File: src/rtl/smc_cram_seq.sv
// rtl/smc_cram_seq.sv - SMC strobe sequencer for CRAM frame write, read and clear
// Every output is a flop decoded from next-state so downstream clock/reset pins see no glitches.
module smc_cram_seq #(
  parameter int PREC_CYC = 2,
  parameter int PULL_CYC = 2,
  parameter int WL_CYC   = 4
) (
  input  logic smc_clk,
  input  logic por_b,
  input  logic req_write,
  input  logic req_read,
  input  logic req_clr,
  output logic busy,
  output logic done,
  output logic smc_write,
  output logic smc_read,
  output logic smc_seq_rst,
  output logic smc_wset_prec,
  output logic smc_wset_precgnd,
  output logic smc_wwlwrt_en,
  output logic smc_wwlwrt_dis,
  output logic smc_wcram_rst,
  output logic smc_rprec,
  output logic smc_rpull_b,
  output logic smc_rwl_en,
  output logic smc_rrst_pullwlen
);

  localparam logic [3:0] S_IDLE    = 4'd0;
  localparam logic [3:0] S_W_SETUP = 4'd1;
  localparam logic [3:0] S_W_PREC  = 4'd2;
  localparam logic [3:0] S_W_WL    = 4'd3;
  localparam logic [3:0] S_W_WLDIS = 4'd4;
  localparam logic [3:0] S_R_SETUP = 4'd5;
  localparam logic [3:0] S_R_PREC  = 4'd6;
  localparam logic [3:0] S_R_PULL  = 4'd7;
  localparam logic [3:0] S_R_WL    = 4'd8;
  localparam logic [3:0] S_R_RST   = 4'd9;
  localparam logic [3:0] S_C_SETUP = 4'd10;
  localparam logic [3:0] S_C_RST   = 4'd11;
  localparam logic [3:0] S_END     = 4'd12;

  localparam logic [3:0] PREC_LD = 4'(PREC_CYC - 1);
  localparam logic [3:0] PULL_LD = 4'(PULL_CYC - 1);
  localparam logic [3:0] WL_LD   = 4'(WL_CYC - 1);

  localparam int O_BUSY  = 13;
  localparam int O_DONE  = 12;
  localparam int O_WR    = 11;
  localparam int O_RD    = 10;
  localparam int O_SEQ   = 9;
  localparam int O_WPREC = 8;
  localparam int O_WPGND = 7;
  localparam int O_WLEN  = 6;
  localparam int O_WLDIS = 5;
  localparam int O_CRAM  = 4;
  localparam int O_RPREC = 3;
  localparam int O_RPULL = 2;
  localparam int O_RWL   = 1;
  localparam int O_RRST  = 0;

  localparam logic [13:0] OUT_IDLE = 14'h0204;

  logic [3:0]  state_d, state_q;
  logic [3:0]  cnt_d, cnt_q;
  logic [13:0] out_d, out_q;
  logic        cnt_zero;

  assign cnt_zero = (cnt_q == 4'd0);

  always_comb begin
    state_d = state_q;
    cnt_d   = 4'd0;
    case (state_q)
      S_IDLE: begin
        if (req_clr)        state_d = S_C_SETUP;
        else if (req_write) state_d = S_W_SETUP;
        else if (req_read)  state_d = S_R_SETUP;
      end
      S_W_SETUP: begin state_d = S_W_PREC; cnt_d = PREC_LD; end
      S_W_PREC: begin
        if (cnt_zero) begin state_d = S_W_WL; cnt_d = WL_LD; end
        else cnt_d = cnt_q - 4'd1;
      end
      S_W_WL: begin
        if (cnt_zero) state_d = S_W_WLDIS;
        else cnt_d = cnt_q - 4'd1;
      end
      S_W_WLDIS: state_d = S_END;
      S_R_SETUP: begin state_d = S_R_PREC; cnt_d = PREC_LD; end
      S_R_PREC: begin
        if (cnt_zero) begin state_d = S_R_PULL; cnt_d = PULL_LD; end
        else cnt_d = cnt_q - 4'd1;
      end
      S_R_PULL: begin
        if (cnt_zero) begin state_d = S_R_WL; cnt_d = WL_LD; end
        else cnt_d = cnt_q - 4'd1;
      end
      S_R_WL: begin
        if (cnt_zero) state_d = S_R_RST;
        else cnt_d = cnt_q - 4'd1;
      end
      S_R_RST:   state_d = S_END;
      S_C_SETUP: begin state_d = S_C_RST; cnt_d = WL_LD; end
      S_C_RST: begin
        if (cnt_zero) state_d = S_END;
        else cnt_d = cnt_q - 4'd1;
      end
      S_END:   state_d = S_IDLE;
      default: state_d = S_IDLE;
    endcase
  end

  // Strobes follow the state being entered, so they settle on the same edge as the state.
  always_comb begin
    out_d = OUT_IDLE;
    if (state_d != S_IDLE && state_d <= S_END) begin
      out_d[O_BUSY] = 1'b1;
      out_d[O_SEQ]  = 1'b0;
    end
    case (state_d)
      S_W_SETUP, S_C_SETUP: out_d[O_WR] = 1'b1;
      S_W_PREC:  begin out_d[O_WR] = 1'b1; out_d[O_WPREC] = 1'b1; out_d[O_WPGND] = 1'b1; end
      S_W_WL:    begin out_d[O_WR] = 1'b1; out_d[O_WLEN] = 1'b1; end
      S_W_WLDIS: begin out_d[O_WR] = 1'b1; out_d[O_WLDIS] = 1'b1; end
      S_R_SETUP: out_d[O_RD] = 1'b1;
      S_R_PREC:  begin out_d[O_RD] = 1'b1; out_d[O_RPREC] = 1'b1; end
      S_R_PULL:  begin out_d[O_RD] = 1'b1; out_d[O_RPULL] = 1'b0; end
      S_R_WL:    begin out_d[O_RD] = 1'b1; out_d[O_RPULL] = 1'b0; out_d[O_RWL] = 1'b1; end
      S_R_RST:   begin out_d[O_RD] = 1'b1; out_d[O_RRST] = 1'b1; end
      S_C_RST:   begin out_d[O_WR] = 1'b1; out_d[O_CRAM] = 1'b1; end
      S_END:     begin out_d[O_DONE] = 1'b1; out_d[O_SEQ] = 1'b1; end
      default:   ;
    endcase
  end

  always_ff @(posedge smc_clk or negedge por_b) begin
    if (!por_b) begin
      state_q <= S_IDLE;
      cnt_q   <= 4'd0;
      out_q   <= OUT_IDLE;
    end else begin
      state_q <= state_d;
      cnt_q   <= cnt_d;
      out_q   <= out_d;
    end
  end

  assign busy              = out_q[O_BUSY];
  assign done              = out_q[O_DONE];
  assign smc_write         = out_q[O_WR];
  assign smc_read          = out_q[O_RD];
  assign smc_seq_rst       = out_q[O_SEQ];
  assign smc_wset_prec     = out_q[O_WPREC];
  assign smc_wset_precgnd  = out_q[O_WPGND];
  assign smc_wwlwrt_en     = out_q[O_WLEN];
  assign smc_wwlwrt_dis    = out_q[O_WLDIS];
  assign smc_wcram_rst     = out_q[O_CRAM];
  assign smc_rprec         = out_q[O_RPREC];
  assign smc_rpull_b       = out_q[O_RPULL];
  assign smc_rwl_en        = out_q[O_RWL];
  assign smc_rrst_pullwlen = out_q[O_RRST];

endmodule

File: config.mk
export PLATFORM = ihp-sg13g2
export DESIGN_NAME = smc_cram_seq
export DESIGN_NICKNAME = d
export VERILOG_FILES = /design/src/rtl/smc_cram_seq.sv
export SDC_FILE = /design/constraint.sdc
export NUM_CORES = 1
export LEC_CHECK = 0
export ABC_AREA = 1
export BUFFER_PORTS_ARGS = -buffer_cell sg13g2_buf_2
export CAP_MARGIN = 20
export CORE_AREA = 20 20 90 144
export DETAILED_ROUTE_END_ITERATION = 16
export DIE_AREA = 0 0 110 164
export PLACE_DENSITY = 0.49
export SLEW_MARGIN = 30
export SYNTH_ARGS = -nofsm -noshare
export SYNTH_HDL_FRONTEND = slang
export SYNTH_SLANG_ARGS = --single-unit
File: constraint.sdc
create_clock -name smc_clk -period 1.23 [get_ports smc_clk]
set_input_delay 0.246 -clock smc_clk [delete_from_list [all_inputs] [get_ports smc_clk]]
set_output_delay 0.246 -clock smc_clk [all_outputs]
set_load 0.02 [all_outputs]
==> results of run 1 <==
[per-stage QoR]
| step | setup WS (ns) | hold slack, ns | util, % | instance area [µm²] | TNS, ns |
|---|---|---|---|---|---|
| floorplan | 0.238 | 0.281 | - | 2030 | 0 |
| global placement | -0.00450 | 0.301 | 28.0 | 2360 | -0.00450 |
| detailed placement | 0.00223 | 0.305 | 28.0 | 2360 | 0 |
| CTS | 0.0188 | 0.297 | 29.5 | 2490 | 0 |
| global route | -0.0343 | 0.301 | 30.9 | 2600 | -0.0703 |
| finish | 0.0840 | 0.296 | 30.9 | 2600 | 0 |
[cell usage after synthesis]
library cell | instances | area (µm²)
nor2_1 | 26 | 189
nand4_1 | 1 | 10.9
nor2b_2 | 1 | 12.7
nand2_2 | 4 | 43.5
inv_1 | 24 | 131
a22oi_1 | 1 | 10.8
buf_1 | 1 | 7.26
buf_4 | 1 | 14.5
o21ai_1 | 3 | 27.2
nor2b_1 | 2 | 18.1
a21oi_2 | 1 | 14.5
dfrbpq_1 | 21 | 1030
nor3_2 | 1 | 16.3
nand2b_1 | 3 | 27.2
nand3b_1 | 2 | 25.4
nand3_1 | 5 | 45.4
nor2_2 | 4 | 43.5
a21o_1 | 1 | 12.7
nand2_1 | 36 | 261
a21oi_1 | 6 | 54.4
nor3_1 | 4 | 36.3
[logic make-up (layout without fill, tap and decap cells)]
kind of cell	count (synthesis)	after routing	synth area share [%]
and+or+nand+nor	89	89	35.9
buffers and inverters	26	87	7.51
DFF	21	21	50.7
AOI/OAI and AO/OA	12	12	5.90
[timing repair]
| item | in CTS | in global routing |
|---|---|---|
| setup buffers | 5 | 9 |
| setup endpoints to repair | 2 | 6 |
| endpoints found under the hold margin | 0 | 0 |
| pin swaps | 2 | 3 |
| gates resized for setup | 0 | 17 |
[area by class of cell]
type | count | share of cell area [%]
Clock buffer | 5 | 2.79
Clock inverter | 3 | 0.628
Inverter | 24 | 5.23
Multi-Input combinational cell | 101 | 34.0
Sequential cell | 21 | 39.7
Timing Repair Buffer | 55 | 17.6
[layer usage]
layer / routed length (µm) / part of all wire [%]
Metal5: 0 / 0
Metal4: 15 / 0.37
Metal2: 2830 / 71
Metal3: 1160 / 29
[registers in the layout, summed over array words and instances, names as in the netlist]
name / count
cnt_q: 4
out_q: 13
state_q: 4
[power groups by stage]
stage | Sequential, mW | Clock [mW] | Combinational [mW]
floorplan | 1.42 | 0 | 0.774
finish | 1.36 | 0.306 | 1.51
global route | 1.38 | 0.344 | 1.70
CTS | 1.36 | 0.316 | 1.39
detailed placement | 1.37 | 0 | 1.33
global placement | 1.37 | 0 | 1.34
[critical path, cell delays in order (launching register included)]
cell and delay, ns:
dfrbpq_2 0.19, nor2_2 0.07, nand3_1 0.15, buf_8 0.13, o21ai_1 0.08, nand3_1 0.10, buf_1 0.10, nor2_2 0.06
nand3_1 0.10, inv_1 0.05
[worst paths after layout]
check | to | slack, ns | start
worst min-delay path | out_q[9] | 0.30 | por_b
min in group smc_clk | cnt_q[3] | 0.30 | cnt_q[3]
worst max-delay path | out_q[1] | 0.08 | cnt_q[0]
worst max register to register | out_q[1] | 0.08 | cnt_q[0]
max in group asynchronous | out_q[8] | 0.67 | por_b
worst min register to register | cnt_q[3] | 0.30 | cnt_q[3]
==> impl_metrics.csv, run 1 <==
group,metric,value,unit
sta,hold_violations,0,
floorplan,chipHeight,164,µm
clock_network,hold_buffers,0,
finish,final-seq-area,1030,µm²
critical_path,critical_path_class,"reg2reg",
placed_design,place.gp.congestion,0.457,
yosys,syn_area_per_cell,13.7,µm²
clock_network,clk_path_buf_depth,2,
sta,period_needed,1.15,ns
sta,fin_crit_sh,93.2,%
flow_run,drv_cap,0,
sta,timing.fmax,0.873,GHz
yosys,synthCells,148,
yosys,yosysWarnings,1,
power_and_ir_drop,internal_power,2.08,mW
finish,multiInputGateArea,885,µm²
floorplan,n_tap_cell,0,
floorplan,die_x,110,µm
power_and_ir_drop,powerDensity,1220,nW/µm²
routing,drt_iter0_markers,42,
yosys,synth_seq_cells,21,
global_routing,gr-usage-metal2,10.8,%
routing,dr.pass1.iters,4,
power_and_ir_drop,switchingPower,1.10,mW
finish,area_growth,28.2,%
placed_design,portBuffers,18,
power_and_ir_drop,seq_power_share,42.9,%
global_routing,antenna_found_initial,0,
routing,dr_total_vias,1020,
power_and_ir_drop,pwr-share-clk,9.6,%
global_routing,busiest_layer,"Metal2",
critical_path,cp_max_fo,6,
yosys,synth.distinct_cells,21,
routing,drc,0,
routing,viasPerCell,4.88,
global_routing,grt_pass1_wl,6.23,mm
finish,fin_cells,209,
clock_network,cts_root_buf,"buf_4",
finish,layout-drive-gt1-share,26.8,%
sta,skew,0.00413,ns
clock_network,cts_inserted_buffers,5,
power_and_ir_drop,power.leakage,367,nW
finish,layout_common_cells,"32 x nand2_1, 30 x buf_1, 24 x inv_1, 24 x buf_2, 21 x nor2_1",
run_status,outcome,"completed",
critical_path,startpoint_type,"register",
clock_network,clk_pin_slew,0.04,ns
floorplan,dieArea,18000,µm²
global_routing,grt_pass1_vias,994,
floorplan,rows,32,
clock_network,cts_tree,"done",
sta,drv_slew,0,
power_and_ir_drop,max-vdd-ir-drop,0.00419,V
critical_path,end_kind,"register",
global_routing,metal4_usage,0,%
sta,rsz0062_at_grt,"yes",
routing,routedWlPerCell,19.2,µm
routing,ant_nets,0,
global_routing,grt_usage,3.23,%
power_and_ir_drop,p_total,3.18,mW
finish,final_common_cell,"nand2_1",
floorplan,io_pins,19,
critical_path,required,1.30,ns
critical_path,reg2reg_depth,9,
yosys,synth_area,2030,µm²
yosys,syn_nets,153,
floorplan,core_area,8420,µm²
clock_network,clock_latency,0.19,ns
floorplan,start_util,24.1,%
clock_network,cts.sinks,21,
global_routing,grtUsagemetal3,3.26,%
finish,num-fill-cells,606,
yosys,synth-seq-area-share,50.7,%
sta,setup_viol_count_final,0,
global_routing,overflow,0,
sta,drv_fanout,0,
sta,tightestPinTransition,0.188,ns
clock_network,cts-htree-levels,2,
finish,n_antenna_cell,0,
routing,routed_wl,4.01,mm
power_and_ir_drop,pwr-share-comb,47.5,%
finish,final_nets,213,
global_routing,grt_max_degree,9,
sta,relSlewSlack,92.5,%
placed_design,dp_cells,187,
critical_path,arrival,1.22,ns
power_and_ir_drop,p_sw_share,34.6,%
hold_path,hp-class,"in2async",
placed_design,place_hpwl,3.30,mm
No activity file was read; power rests on OpenSTA's default activity.
==> run 2: changes to the inputs <==
--- a/config.mk
+++ b/config.mk
@@ -11,7 +11,9 @@
 export CORE_AREA = 20 20 90 144
 export DETAILED_ROUTE_END_ITERATION = 16
 export DIE_AREA = 0 0 110 164
+export MAX_ROUTING_LAYER = Metal4
 export PLACE_DENSITY = 0.49
+export REMOVE_ABC_BUFFERS = 1
 export SLEW_MARGIN = 30
 export SYNTH_ARGS = -nofsm -noshare
 export SYNTH_HDL_FRONTEND = slang
==> run 2 against run 1 <==
  * Clock-buffer cell count did not move
  * Clock skew barely moved
  * Sequential share of layout area rose by 1.8 points
  * Cell count fell by 5.7%
  * Non-clock buffer count fell by 12
  * Register-to-register slack barely moved
  * Die area did not move
  * Clock power rose by 1%
  * Via count fell by 2.7%
  * Critical path depth fell by 1
  * Cell area fell by 3.8%
  * Worst hold slack got worse by 0.0018 ns
  * Critical path type unchanged
  * Critical endpoint unchanged
==> impl_metrics.csv, run 2 (synthesis results as in run 1) <==
group,metric,value,unit
sta,setup_viol_count_final,0,
routing,viasPerCell,5.04,
placed_design,portBuffers,18,
sta,tightestPinTransition,0.176,ns
flow_run,drv_cap,0,
routing,drc,0,
sta,setup_tns,0,ns
sta,hold_violations,0,
finish,num-fill-cells,617,
clock_network,clk_path_buf_depth,2,
finish,final_common_cell,"nand2_1",
placed_design,place_ws,-0.0238,ns
critical_path,required,1.30,ns
floorplan,die_x,110,µm
clock_network,cts.sinks,21,
routing,drt_iter0_markers,79,
clock_network,cts-htree-levels,2,
global_routing,grt_max_degree,9,
critical_path,rr_endpoint,"out_q[1]",
floorplan,dieArea,18000,µm²
sta,worst_hold_slack,0.294,ns
clock_network,cts_inserted_buffers,5,
global_routing,grt_usage,4.62,%
sta,timing.fmax,0.880,GHz
critical_path,startpoint_type,"register",
power_and_ir_drop,power.leakage,370,nW
critical_path,r2r-start,"cnt_q[0]",
run_status,outcome,"completed",
finish,regMostFlops,"out_q",
routing,routed_wl,4.06,mm
placed_design,placed_cell_area,2310,µm²
critical_path,critical_path_class,"reg2reg",
floorplan,core_area,8420,µm²
finish,n_antenna_cell,0,
routing,dr_total_vias,992,
clock_network,cts_root_buf,"buf_4",
critical_path,reg2reg_depth,8,
power_and_ir_drop,p_total,3.04,mW
power_and_ir_drop,max-vdd-ir-drop,0.00487,V
sta,fin_crit_sh,92.4,%
critical_path,cp_max_fo,8,
critical_path,path_cells,"nor2_2 > nand3_1 > buf_4 > o21ai_1 > nand3_1 > nor2_2 > nand3_1 > inv_1",
routing,ant_nets,0,
floorplan,n_tap_cell,0,
sta,relSlewSlack,93.0,%
finish,largest_reg_flops,13,
sta,period_needed,1.14,ns
sta,skew,0.00369,ns
finish,reg_top3,"out_q (13), cnt_q (4), state_q (4)",
critical_path,arrival,1.21,ns
clock_network,clock_latency,0.19,ns
hold_path,hp-class,"in2async",
routing,wirelength_metal2,2.69,mm
sta,drv_slew,0,
sta,drv_fanout,0,
global_routing,antenna_found_initial,0,
sta,fin_ws,0.0933,ns
finish,area_growth,23.3,%
clock_network,cts_tree,"done",
finish,layout-drive-gt1-share,27.4,%
global_routing,overflow,0,
routing,dr.pass1.iters,4,
global_routing,grt_pass1_wl,6.29,mm
critical_path,cpMostUsedCell,"nand3_1",
global_routing,grt_pass1_vias,988,
placed_design,place.gp.congestion,0.565,
routing,route.metal3.wl,1.20,mm
clock_network,clk_pin_slew,0.04,ns
critical_path,crit_slowest_cell,"dfrbpq_2",
finish,final_nets,201,
critical_path,r2r_setup_slack,0.09,ns
critical_path,max_stage_delay,0.19,ns
routing,dr.max_layer_used,"Metal4",
finish,layout_common_cells,"33 x nand2_1, 26 x inv_1, 21 x nor2_1, 21 x buf_2, 21 x buf_1",
placed_design,place_hpwl,3.43,mm
routing,detailroute.wirelength.metal4,167,µm
floorplan,rows,32,
floorplan,io_pins,19,
routing,routedWlPerCell,20.6,µm
power_and_ir_drop,powerDensity,1210,nW/µm²
critical_path,end_kind,"register",
floorplan,start_util,24.1,%
sta,rsz0062_at_grt,"yes",
finish,fin_area,2500,µm²
floorplan,chipHeight,164,µm
run 2: cell count changes in the layout (fill, tap and decap cells not counted), sizes merged:
| cell | delta |
|---|---|
| buf | -12 |
run 2: final cells by class:
| type | instances | area [µm²] | area share, % |
|---|---|---|---|
| clock buffer | 5 | 72.6 | 2.90 |
| inverter | 24 | 132 | 5.29 |
| multi-input combinational | 101 | 887 | 35.4 |
| clock inverter | 3 | 16.3 | 0.652 |
| sequential | 21 | 1040 | 41.4 |
| timing repair buffer | 43 | 357 | 14.3 |
run 2: routing by layer:
layer | GRT usage (%) | vias up
Metal4 | 0 | 0
Metal3 | 3.30 | 17
Metal5 | - | -
Metal2 | 11.1 | 407
Metal1 | - | 568
run 2: through the flow:
step | cells | utilization (%)
3_3_place_gp | 182 | 27.4
2_1_floorplan | 146 | -
6_report | 197 | 29.7
4_1_cts | 191 | 28.6
5_1_grt | 197 | 29.7
3_5_place_dp | 182 | 27.4
run 2: worst max-delay path by stage:
stage	from	slack, ns	cells after the start	end
6_report	cnt_q[0]	0.09	8	out_q[1]
3_5_place_dp	cnt_q[0]	-0.02	8	out_q[1]
5_1_grt	cnt_q[0]	-0.03	9	out_q[11]
3_3_place_gp	cnt_q[0]	-0.06	8	out_q[1]
4_1_cts	cnt_q[0]	0.01	8	out_q[1]
2_1_floorplan	cnt_q[1]	0.09	7	out_q[2]
run 2: worst max-delay path, delay by kind of cell, from the launching register on:
kind                   cells  cell delay (ns)
AOI/OAI and AO/OA          1             0.10
buffers and inverters      2             0.18
DFF                        1             0.19
and+or+nand+nor            5             0.56
run 2: repair_timing:
action,4_1_cts,5_1_grt
gates resized for setup,1,17
pin swaps,1,4
setup endpoints to repair,4,7
hold buffers,0,0
setup buffers,1,6
run 2: power by group:
part / switching, mW / internal (mW) / total [mW]
Clock: 0.152 / 0.157 / 0.310
Sequential: 0.0782 / 1.29 / 1.37
Combinational: 0.830 / 0.528 / 1.36
